--- src/rtl/dm_arb_pkg.sv ---
// Shared types for the data-memory port arbiter: FSM state and owner encodings,
// default widths and a small owner helper.
package dm_arb_pkg;

    typedef enum logic [1:0] {
        IDLE  = 2'd0,
        ISSUE = 2'd1,
        RESP  = 2'd2
    } state_t;

    typedef enum logic {
        OWN_CPU = 1'b0,
        OWN_EXT = 1'b1
    } owner_t;

    localparam int DATA_W_DEF = 32;
    localparam int BYTEEN_W   = DATA_W_DEF / 8;

    function automatic owner_t other_owner(input owner_t o);
        return (o == OWN_CPU) ? OWN_EXT : OWN_CPU;
    endfunction

endpackage

--- src/rtl/dm_arb_hold.sv ---
// Request holding register for the arbiter: captures the granted request's
// address, byte enables, write data and PC on load; cleared by async reset.
module dm_arb_hold
    import dm_arb_pkg::*;
#(
    parameter int ADDR_W = 32,
    parameter int DATA_W = DATA_W_DEF,
    parameter int BE_W   = DATA_W / 8
) (
    input  logic              clk,
    input  logic              reset,
    input  logic              load,
    input  logic [ADDR_W-1:0] d_addr,
    input  logic [BE_W-1:0]   d_byteen,
    input  logic [DATA_W-1:0] d_wdata,
    input  logic [31:0]       d_pc,
    output logic [ADDR_W-1:0] q_addr,
    output logic [BE_W-1:0]   q_byteen,
    output logic [DATA_W-1:0] q_wdata,
    output logic [31:0]       q_pc
);

    always_ff @(posedge clk or posedge reset) begin
        if (reset) begin
            q_addr   <= '0;
            q_byteen <= '0;
            q_wdata  <= '0;
            q_pc     <= '0;
        end else if (load) begin
            q_addr   <= d_addr;
            q_byteen <= d_byteen;
            q_wdata  <= d_wdata;
            q_pc     <= d_pc;
        end
    end

endmodule

--- src/rtl/dm_port_arbiter.sv ---
// Shares one data-memory port between the CPU M-stage and an external requester.
// Fixed CPU priority by default; define DM_ARB_RR_EN for round-robin tie breaking.
module dm_port_arbiter
    import dm_arb_pkg::*;
#(
    parameter int ADDR_W = 32,
    parameter int DATA_W = DATA_W_DEF
) (
    input  logic                clk,
    input  logic                reset,
    input  logic                cpu_req,
    input  logic [ADDR_W-1:0]   cpu_addr,
    input  logic [DATA_W/8-1:0] cpu_byteen,
    input  logic [DATA_W-1:0]   cpu_wdata,
    input  logic [31:0]         cpu_pc,
    output logic [DATA_W-1:0]   cpu_rdata,
    output logic                cpu_done,
    output logic                cpu_stall,
    input  logic                ext_req,
    input  logic [ADDR_W-1:0]   ext_addr,
    input  logic [DATA_W/8-1:0] ext_byteen,
    input  logic [DATA_W-1:0]   ext_wdata,
    output logic [DATA_W-1:0]   ext_rdata,
    output logic                ext_done,
    output logic [ADDR_W-1:0]   m_data_addr,
    output logic [DATA_W/8-1:0] m_data_byteen,
    output logic [DATA_W-1:0]   m_data_wdata,
    input  logic [DATA_W-1:0]   m_data_rdata,
    output logic [31:0]         m_inst_addr,
    output logic [1:0]          dbg_state
);

    localparam int BE_W = DATA_W / 8;

    state_t            state, state_nxt;
    owner_t            owner, grant_own, idle_pick;
    logic              grant;
    logic              cpu_done_q, ext_done_q;
    logic [DATA_W-1:0] cpu_rdata_q, ext_rdata_q;
    logic [ADDR_W-1:0] hold_addr;
    logic [BE_W-1:0]   hold_byteen;
    logic [DATA_W-1:0] hold_wdata;
    logic [31:0]       hold_pc;

`ifdef DM_ARB_RR_EN
    owner_t last_owner;

    // Starts as "EXT last" so the CPU takes the first tie after reset.
    always_ff @(posedge clk or posedge reset) begin
        if (reset)      last_owner <= OWN_EXT;
        else if (grant) last_owner <= grant_own;
    end

    always_comb begin
        idle_pick = cpu_req ? OWN_CPU : OWN_EXT;
        if (cpu_req && ext_req) idle_pick = other_owner(last_owner);
    end
`else
    always_comb begin
        idle_pick = cpu_req ? OWN_CPU : OWN_EXT;
    end
`endif

    always_comb begin
        state_nxt = state;
        grant     = 1'b0;
        grant_own = owner;
        case (state)
            IDLE: begin
                if (cpu_req || ext_req) begin
                    grant     = 1'b1;
                    grant_own = idle_pick;
                    state_nxt = ISSUE;
                end
            end
            ISSUE: state_nxt = RESP;
            RESP: begin
                // The completing owner sits out; only the other side can chain in.
                state_nxt = IDLE;
                if ((owner == OWN_CPU) ? ext_req : cpu_req) begin
                    grant     = 1'b1;
                    grant_own = other_owner(owner);
                    state_nxt = ISSUE;
                end
            end
            default: state_nxt = IDLE;
        endcase
    end

    always_ff @(posedge clk or posedge reset) begin
        if (reset) begin
            state       <= IDLE;
            owner       <= OWN_CPU;
            cpu_done_q  <= 1'b0;
            ext_done_q  <= 1'b0;
            cpu_rdata_q <= '0;
            ext_rdata_q <= '0;
        end else begin
            state      <= state_nxt;
            if (grant) owner <= grant_own;
            cpu_done_q <= (state == ISSUE) && (owner == OWN_CPU);
            ext_done_q <= (state == ISSUE) && (owner == OWN_EXT);
            if (cpu_done_q) cpu_rdata_q <= m_data_rdata;
            if (ext_done_q) ext_rdata_q <= m_data_rdata;
        end
    end

    dm_arb_hold #(
        .ADDR_W (ADDR_W),
        .DATA_W (DATA_W),
        .BE_W   (BE_W)
    ) u_hold (
        .clk      (clk),
        .reset    (reset),
        .load     (grant),
        .d_addr   ((grant_own == OWN_CPU) ? cpu_addr   : ext_addr),
        .d_byteen ((grant_own == OWN_CPU) ? cpu_byteen : ext_byteen),
        .d_wdata  ((grant_own == OWN_CPU) ? cpu_wdata  : ext_wdata),
        .d_pc     ((grant_own == OWN_CPU) ? cpu_pc     : 32'h0),
        .q_addr   (hold_addr),
        .q_byteen (hold_byteen),
        .q_wdata  (hold_wdata),
        .q_pc     (hold_pc)
    );

    // Read data is live during the done cycle and held afterwards.
    assign cpu_rdata     = cpu_done_q ? m_data_rdata : cpu_rdata_q;
    assign ext_rdata     = ext_done_q ? m_data_rdata : ext_rdata_q;
    assign cpu_done      = cpu_done_q;
    assign ext_done      = ext_done_q;
    assign cpu_stall     = cpu_req && !cpu_done_q;
    assign m_data_addr   = hold_addr;
    assign m_data_wdata  = hold_wdata;
    assign m_data_byteen = (state == ISSUE) ? hold_byteen : '0;
    assign m_inst_addr   = hold_pc;
    assign dbg_state     = state;

endmodule

--- config.mk ---
export PLATFORM = ihp-sg13g2
export DESIGN_NAME = dm_port_arbiter
export DESIGN_NICKNAME = d
export VERILOG_FILES = /design/src/rtl/dm_arb_pkg.sv /design/src/rtl/dm_arb_hold.sv /design/src/rtl/dm_port_arbiter.sv
export SDC_FILE = /design/constraint.sdc
export NUM_CORES = 1
export LEC_CHECK = 0
export BUFFER_PORTS_ARGS = -buffer_cell sg13g2_buf_4
export CORE_MARGIN = 20
export CORE_UTILIZATION = 30
export DETAILED_ROUTE_END_ITERATION = 10
export PLACE_DENSITY_LB_ADDON = 0.15
export SLEW_MARGIN = 20
export SYNTH_ARGS = -nofsm -noshare
export SYNTH_HDL_FRONTEND = slang
export SYNTH_SLANG_ARGS = --single-unit
--- constraint.sdc ---
create_clock -name clk -period 3.4 [get_ports clk]
set_input_delay 0.51 -clock clk [delete_from_list [all_inputs] [get_ports clk]]
set_output_delay 0.51 -clock clk [all_outputs]
set_load 0.1 [all_outputs]
==> results.toml, run 1 <==
[outcome]
status = "finished with violations"
violations = "fanout limit"

[routing]
drc_errors = 0
highest_layer = "Metal4"
vias = 5286
metal2Wirelength_mm = 17.9
drt-total-wl_mm = 37.0
wl_per_cell_um = 38.9
drtIter0Drc = 136
routed_via_density = 5.56
dr_wl_metal3_mm = 18.9
dr.pass1.iters = 4
antenna_left = 0
wl_metal4_um = 186

[grt]
antenna_found_initial = 0
grt_overflow_total = 0
grt_max_degree = 17
first_global_vias = 6279
grt_pass1_wl_mm = 53.4
grt_usage_pct = 7.57

[clock_network]
cts_hold_buf = 0
cts_tree = "done"
path_clk_slew_ps = 30
htree_levels = 5
clock-sinks = 169
ctsResizeCount = 0
clk_latency_ps = 370
cts_made_buffers = 49
clockRootBuffer = "buf_8"
clockBufferDepth = 3
cts_setup_buffers = 0

[timing]
fin_crit_ps = 2220
finalSetupViolations = 0
grt_setup_unrepaired = "false"
worst_pin_slew_ps = 268
fmax_mhz = 451
final_hold_viol_count = 0
drv_slew = 0
drv_fanout = 1
tns_ps = 0
timing.final.ws_setup_ps = 1180
skew_ps = 5.16
relSlewSlack_pct = 89.3
period_share_pct = 65.3

[synthesis]
avgSynthCellArea_um2 = 28.3
synth_seq_cells = 169
yosysWarnings = 1
synth-compound-area-share_pct = 0.319
netlist.area_leader.share_pct = 60.6
synth_nets = 687
synth_top_area_cell = "dfrbpq_1"
syn_area_um2 = 13700
synth_comb_area_leader = "multiplexers"
synthTopCellsByArea = "dfrbpq_1, mux2_1, buf_16, nor2b_1, buf_8"
syn-instance-count = 483
yosysSeqAreaShare_pct = 60.6
synth.area.mux_share_pct = 30.8
yosys.area_share.simple_pct = 2.98
synthXorXnorAreaFrac_pct = 0
synth.distinct_cells = 18

[final_layout]
area_delta_synth_final_pct = 49.4
antenna_cells = 0
regArea_um2 = 8280
drive_above_1_share_pct = 44.8
final_cells = 950
fin_nets = 1147
multi_input_area_um2 = 4660
nFillCells = 2456
layout.core_utilization_pct = 46.1

[min_path]
min_path_cells = 1
hold_path_class = "register to register"
hp-start = "u_hold.q_byteen[0]$_DFFE_PP0P_"
whs_endpoint = "u_hold.q_byteen[0]$_DFFE_PP0P_"

[flow_run]
drv_cap = 0

[critical_path]
rr_startpoint = "dbg_state[0]$_DFFE_PP0P_"
cp.arrival_ps = 1710
critPathKind = "register to primary output"
rr_worst_depth = 7
crit_path_max_fanout = 8
endpoint_kind = "primary output"
required_ps = 2890
r2r-end = "u_hold.q_wdata[2]$_DFFE_PP0P_"
start_kind = "register"
r2r_setup_slack_ps = 1650

[power_and_ir_drop]
intPower_mw = 7.75
switching_share_pct = 42.6
combinationalPowerShare_pct = 52.6
switching_power_mw = 5.75
power_density_nw_per_um2 = 662
irDropWorstVdd_mv = 10.1
leakagePower_nw = 1710
seq_power_share_pct = 32.2
clkPwrFrac_pct = 15.2
power_mw = 13.5

[floorplan]
core_um2 = 44300
rows = 55
start_util_pct = 30.8
die_y_um = 253
die-area_um2 = 64200
taps = 0
ios = 373
die_w_um = 253

[placed_design]
dp_hpwl_mm = 31.2
io_buffers = 372
dp.cells = 892
globalplace.congestion = 0.632
place_ws_ps = 1270
-- worst max-delay path: stages (launching register included) --
cell,delay (ps)
dfrbpq_1,220
buf_1,230
buf_1,210
buf_1,280
mux2_1,240
buf_4,150
-- through the flow --
| stage | hold WS, ps | instance area [µm²] |
|---|---|---|
| final | 317 | 20400 |
| after global routing | 317 | 20400 |
| after CTS | 319 | 20400 |
| after detailed placement | 312 | 18900 |
| after global placement | 311 | 18900 |
| after floorplan | 268 | 13700 |
-- registers in the layout, summed over array words and instances (netlist names) --
name / count
cpu_rdata_q: 32
ext_rdata_q: 32
u_hold.q_addr: 32
u_hold.q_pc: 32
u_hold.q_wdata: 32
u_hold.q_byteen: 4
dbg_state: 2
cpu_done: 1
ext_done: 1
owner: 1
-- how the worst max path moves through the flow --
stage | startpoint | cells past startpoint | endpoint | slack (ps)
floorplan | reset | 1 | cpu_done$_DFF_PP0_ | 1220
global placement | cpu_req | 8 | u_hold.q_wdata[3]$_DFFE_PP0P_ | 1340
detailed placement | cpu_req | 8 | u_hold.q_wdata[2]$_DFFE_PP0P_ | 1270
CTS | cpu_done$_DFF_PP0_ | 5 | cpu_rdata[5] | 1130
global route | cpu_done$_DFF_PP0_ | 5 | cpu_rdata[5] | 1030
finish | cpu_done$_DFF_PP0_ | 5 | cpu_rdata[3] | 1180
-- synthesized netlist by cell type --
cell type,instances
a21oi_2,1
a22oi_1,1
and2_1,4
buf_1,8
buf_16,7
buf_2,1
buf_4,4
buf_8,11
dfrbpq_1,169
inv_1,3
mux2_1,232
nand2b_1,2
nand2b_2,1
nor2_1,1
nor2b_1,33
nor2b_2,1
nor3_1,2
o21ai_1,2
-- logic make-up after synthesis --
family,after synthesis
buffers and inverters,34
AND/OR/NAND/NOR,44
multiplexers,232
flip-flops,169
AO/OA/AOI/OAI,4
-- power groups by stage --
stage,combinational (mW),clock [mW],sequential [mW]
floorplan,3.70,0,6.16
global placement,7.12,0,4.36
detailed placement,7.17,0,4.37
CTS,7.17,2.09,4.37
global route,7.37,2.19,4.43
finish,7.10,2.06,4.35
-- placed cells by master, fill, tap and decap left out, types with 2 or more instances in the layout --
master,n
buf_8,33
buf_1,67
buf_16,16
buf_4,372
o21ai_1,2
nor2b_1,33
dfrbpq_1,169
nor3_1,2
mux2_1,232
inv_1,11
and2_1,4
nand2b_1,2
-- metal layers --
layer	up-vias	GRT usage, %
Metal1	2769	-
Metal2	2491	16.6
Metal3	26	13.9
Metal4	0	0
Metal5	-	0
-- area by class of cell --
class / count / area share [%]
clock inverters: 9 / 0.240
inverters: 3 / 0.0889
clock buffers: 49 / 7.37
flip-flops and latches: 169 / 40.6
multi-input cells: 280 / 22.8
repair buffers: 440 / 28.9
Power figures use the tool's default switching activity.
==> run 2, diff against run 1 <==
==> constraint.sdc (replaced) <==
create_clock -name clk -period 2.15 [get_ports clk]
set_input_delay 0.3225 -clock clk [delete_from_list [all_inputs] [get_ports clk]]
set_output_delay 0.3225 -clock clk [all_outputs]
set_load 0.1 [all_outputs]
==> results.toml, run 2 (same netlist as run 1, synthesis figures left out) <==
[outcome]
status = "finished with violations"
violations = "fanout limit"

[final_layout]
area_delta_synth_final_pct = 50.0
fin_nets = 1157
final_common_cell = "buf_4"
layout.core_utilization_pct = 46.2
nFillCells = 2509
drive_above_1_share_pct = 44.8
layout_common_cells = "buf_4, mux2_1, dfrbpq_1, buf_1"
design_area_um2 = 20500
antenna_cells = 0
final_cells = 960

[timing]
worst_pin_slew_ps = 269
tns_ps = 0
final_hold_viol_count = 0
period_share_pct = 84.2
timing.final.ws_setup_ps = 340
whs_ps = 174
finalSetupViolations = 0
relSlewSlack_pct = 89.3
drv_slew = 0
drv_fanout = 1
grt_setup_unrepaired = "false"
fin_crit_ps = 1810
skew_ps = 5.18
fmax_mhz = 552

[critical_path]
crit_family = "buffers and inverters"
r2r_setup_slack_ps = 680
required_ps = 1830
worstPathBufferInverterCount = 3
critPathKind = "register to primary output"
endpoint_kind = "primary output"
slowest_delay_ps = 300
crit_path_max_fanout = 8
r2r-end = "u_hold.q_wdata[16]$_DFFE_PP0P_"
start_kind = "register"
slowest_stage = "dfrbpq_1"
rr_startpoint = "dbg_state[1]$_DFFE_PP0P_"
cp.arrival_ps = 1490
rr_worst_depth = 7
path_cells = "buf_2, buf_1, mux2_1, buf_4"

[placed_design]
dp.cells = 902
dp_hpwl_mm = 31.0
placed_cell_area_um2 = 18900
place_ws_ps = 514
io_buffers = 372
globalplace.congestion = 0.631

[routing]
dr.pass1.iters = 4
vias = 5294
drtIter0Drc = 92
drc_errors = 0
wl_per_cell_um = 38.5
antenna_left = 0
drt-total-wl_mm = 37.0
routed_via_density = 5.51

[floorplan]
core_um2 = 44300
die_y_um = 253
die-area_um2 = 64200
rows = 55
ios = 373
taps = 0
die_w_um = 253
start_util_pct = 30.8

[grt]
first_global_vias = 6329
grt_overflow_total = 0
antenna_found_initial = 0
grt_max_degree = 17
grt_usage_pct = 7.57
grt_pass1_wl_mm = 53.4

[clock_network]
cts_hold_buf = 0
clockBufferDepth = 3
clk_latency_ps = 370
path_clk_slew_ps = 30
clock-sinks = 169
cts_setup_buffers = 0
ctsResizeCount = 0
htree_levels = 5
cts_tree = "done"
clockRootBuffer = "buf_8"
cts_made_buffers = 49

[power_and_ir_drop]
leakagePower_nw = 1690
power_mw = 21.4
power_density_nw_per_um2 = 1040
irDropWorstVdd_mv = 11.2

[min_path]
hp-start = "m_data_rdata[7]"
min_path_cells = 2
whs_endpoint = "ext_rdata_q[7]$_DFF_PP0_"
hold_path_class = "input pin to register"

[flow_run]
drv_cap = 0
==> run 2: cell count changes in the layout (fill, tap and decap cells not counted) <==
cell,change
buf_2,+3
buf_4,+1
buf_1,+6
==> run 2: layout make-up <==
| type | instances | area (µm²) | share of cell area, % |
|---|---|---|---|
| Timing Repair Buffer | 450 | 5980 | 29.2 |
| Clock buffer | 49 | 1500 | 7.34 |
| Sequential cell | 169 | 8280 | 40.4 |
| Multi-Input combinational cell | 280 | 4660 | 22.7 |
| Inverter | 3 | 18.1 | 0.0886 |
| Clock inverter | 9 | 49.0 | 0.239 |
==> run 2: worst max-delay path by stage <==
| stage | from | end | slack (ps) | cells after the start |
|---|---|---|---|---|
| 2_1_floorplan | reset | cpu_done$_DFF_PP0_ | 160 | 1 |
| 3_3_place_gp | cpu_req | u_hold.q_wdata[2]$_DFFE_PP0P_ | 550 | 8 |
| 3_5_place_dp | cpu_req | u_hold.q_wdata[20]$_DFFE_PP0P_ | 510 | 8 |
| 4_1_cts | ext_done$_DFF_PP0_ | ext_rdata[26] | 240 | 4 |
| 5_1_grt | ext_done$_DFF_PP0_ | ext_rdata[26] | 220 | 4 |
| 6_report | ext_done$_DFF_PP0_ | ext_rdata[26] | 340 | 4 |
==> run 2: power breakdown <==
group | internal [mW] | switching, mW | total [mW]
clock | 2.22 | 1.04 | 3.26
combinational | 3.66 | 7.57 | 11.2
sequential | 6.40 | 0.474 | 6.88
total | 12.3 | 9.08 | 21.4
==> run 2: metal layers <==
| layer | track usage, % | wire [µm] | share of wire, % |
|---|---|---|---|
| Metal2 | 16.4 | 17700 | 48 |
| Metal3 | 13.9 | 19100 | 52 |
| Metal4 | 0.121 | 173 | 0.47 |
| Metal5 | 0 | 0 | 0 |
==> run 3, diff against run 2 <==
==> constraint.sdc (replaced) <==
create_clock -name clk -period 1.8 [get_ports clk]
set_input_delay 0.27 -clock clk [delete_from_list [all_inputs] [get_ports clk]]
set_output_delay 0.27 -clock clk [all_outputs]
set_load 0.1 [all_outputs]
==> results.toml, run 3 (same netlist as run 1, synthesis figures left out) <==
[timing]
tns_ps = 0
final_hold_viol_count = 0
whs_ps = 111
drv_fanout = 1
finalSetupViolations = 0
relSlewSlack_pct = 89.9
fmax_mhz = 608
skew_ps = 12.1
period_share_pct = 91.3
grt_setup_unrepaired = "false"
worst_pin_slew_ps = 254
fin_crit_ps = 1640
timing.final.ws_setup_ps = 156
drv_slew = 0

[outcome]
violations = "fanout limit"
status = "finished with violations"

[floorplan]
die_w_um = 253
taps = 0
core_um2 = 44300
rows = 55
ios = 373
start_util_pct = 30.8
die-area_um2 = 64200
die_y_um = 253

[critical_path]
endpoint_kind = "primary output"
cp.arrival_ps = 1370
rr_worst_depth = 7
start_kind = "register"
crit_path_max_fanout = 8
critPathKind = "register to primary output"
r2r-end = "u_hold.q_addr[24]$_DFFE_PP0P_"
rr_startpoint = "dbg_state[1]$_DFFE_PP0P_"
r2r_setup_slack_ps = 390
required_ps = 1530
cp-startpoint = "ext_done$_DFF_PP0_"

[power_and_ir_drop]
irDropWorstVdd_mv = 17.2
leakagePower_nw = 1690
power_mw = 25.7
power_density_nw_per_um2 = 1250

[final_layout]
antenna_cells = 0
nFillCells = 2477
area_delta_synth_final_pct = 50.7
fin_nets = 1157
design_area_um2 = 20600
final_cells = 960
layout_common_cells = "buf_4, mux2_1, dfrbpq_1, buf_1, buf_8"
final_common_cell = "buf_4"
layout.core_utilization_pct = 46.4
drive_above_1_share_pct = 46.5
multi_input_area_um2 = 4660
regArea_um2 = 8280

[min_path]
hp-start = "m_data_rdata[4]"
hold_path_class = "input pin to register"
min_path_cells = 2
whs_endpoint = "cpu_rdata_q[4]$_DFF_PP0_"

[grt]
first_global_vias = 6309
grt_max_degree = 17
antenna_found_initial = 0
grt_usage_pct = 7.59
grt_overflow_total = 0
grt_pass1_wl_mm = 53.4

[routing]
drtIter0Drc = 106
vias = 5254
drt-total-wl_mm = 37.0
wl_per_cell_um = 38.5
drc_errors = 0
routed_via_density = 5.47
antenna_left = 0
dr.pass1.iters = 4

[clock_network]
path_clk_slew_ps = 30
clockRootBuffer = "buf_8"
clk_latency_ps = 380
htree_levels = 5
cts_made_buffers = 49
cts_hold_buf = 0
cts_tree = "done"
clock-sinks = 169
clockBufferDepth = 3

[placed_design]
placed_cell_area_um2 = 19000
io_buffers = 372
globalplace.congestion = 0.619
dp.cells = 902
place_ws_ps = 281
dp_hpwl_mm = 31.2

[flow_run]
drv_cap = 0
[run 3: cell type report]
class | instances | share of cell area, %
flip-flops and latches | 169 | 40.2
repair buffers | 450 | 29.5
inverters | 3 | 0.106
multi-input cells | 280 | 22.6
clock inverters | 9 | 0.238
clock buffers | 49 | 7.31
[run 3: report_power, final]
| group | internal (mW) | switching [mW] |
|---|---|---|
| combinational | 4.47 | 9.08 |
| clock | 2.65 | 1.24 |
| sequential | 7.65 | 0.562 |
[run 3: routing by layer]
metal / global-route usage [%] / wire, µm / up-vias
Metal1: - / - / 2794
Metal4: 0 / 34 / 0
Metal5: 0 / 0 / -
Metal3: 13.6 / 18600 / 9
Metal2: 17.1 / 18400 / 2451
[run 3: how the worst max path moves through the flow]
| stage | to | slack [ps] |
|---|---|---|
| 3_3_place_gp | u_hold.q_addr[7]$_DFFE_PP0P_ | 320 |
| 3_5_place_dp | u_hold.q_addr[4]$_DFFE_PP0P_ | 280 |
| 6_report | ext_rdata[23] | 160 |
| 2_1_floorplan | cpu_stall | 110 |
| 5_1_grt | ext_rdata[0] | 10 |
| 4_1_cts | ext_rdata[11] | 70 |
[run 3: worst max-delay path, cell delays in order (launching register included)]
cell and delay, ps:
dfrbpq_1 310, buf_1 290, mux2_1 240, buf_4 150
[run 3: repair_timing]
action	4_1_cts	5_1_grt
gates resized for setup	0	1
setup endpoints to repair	0	2
setup buffers	0	0
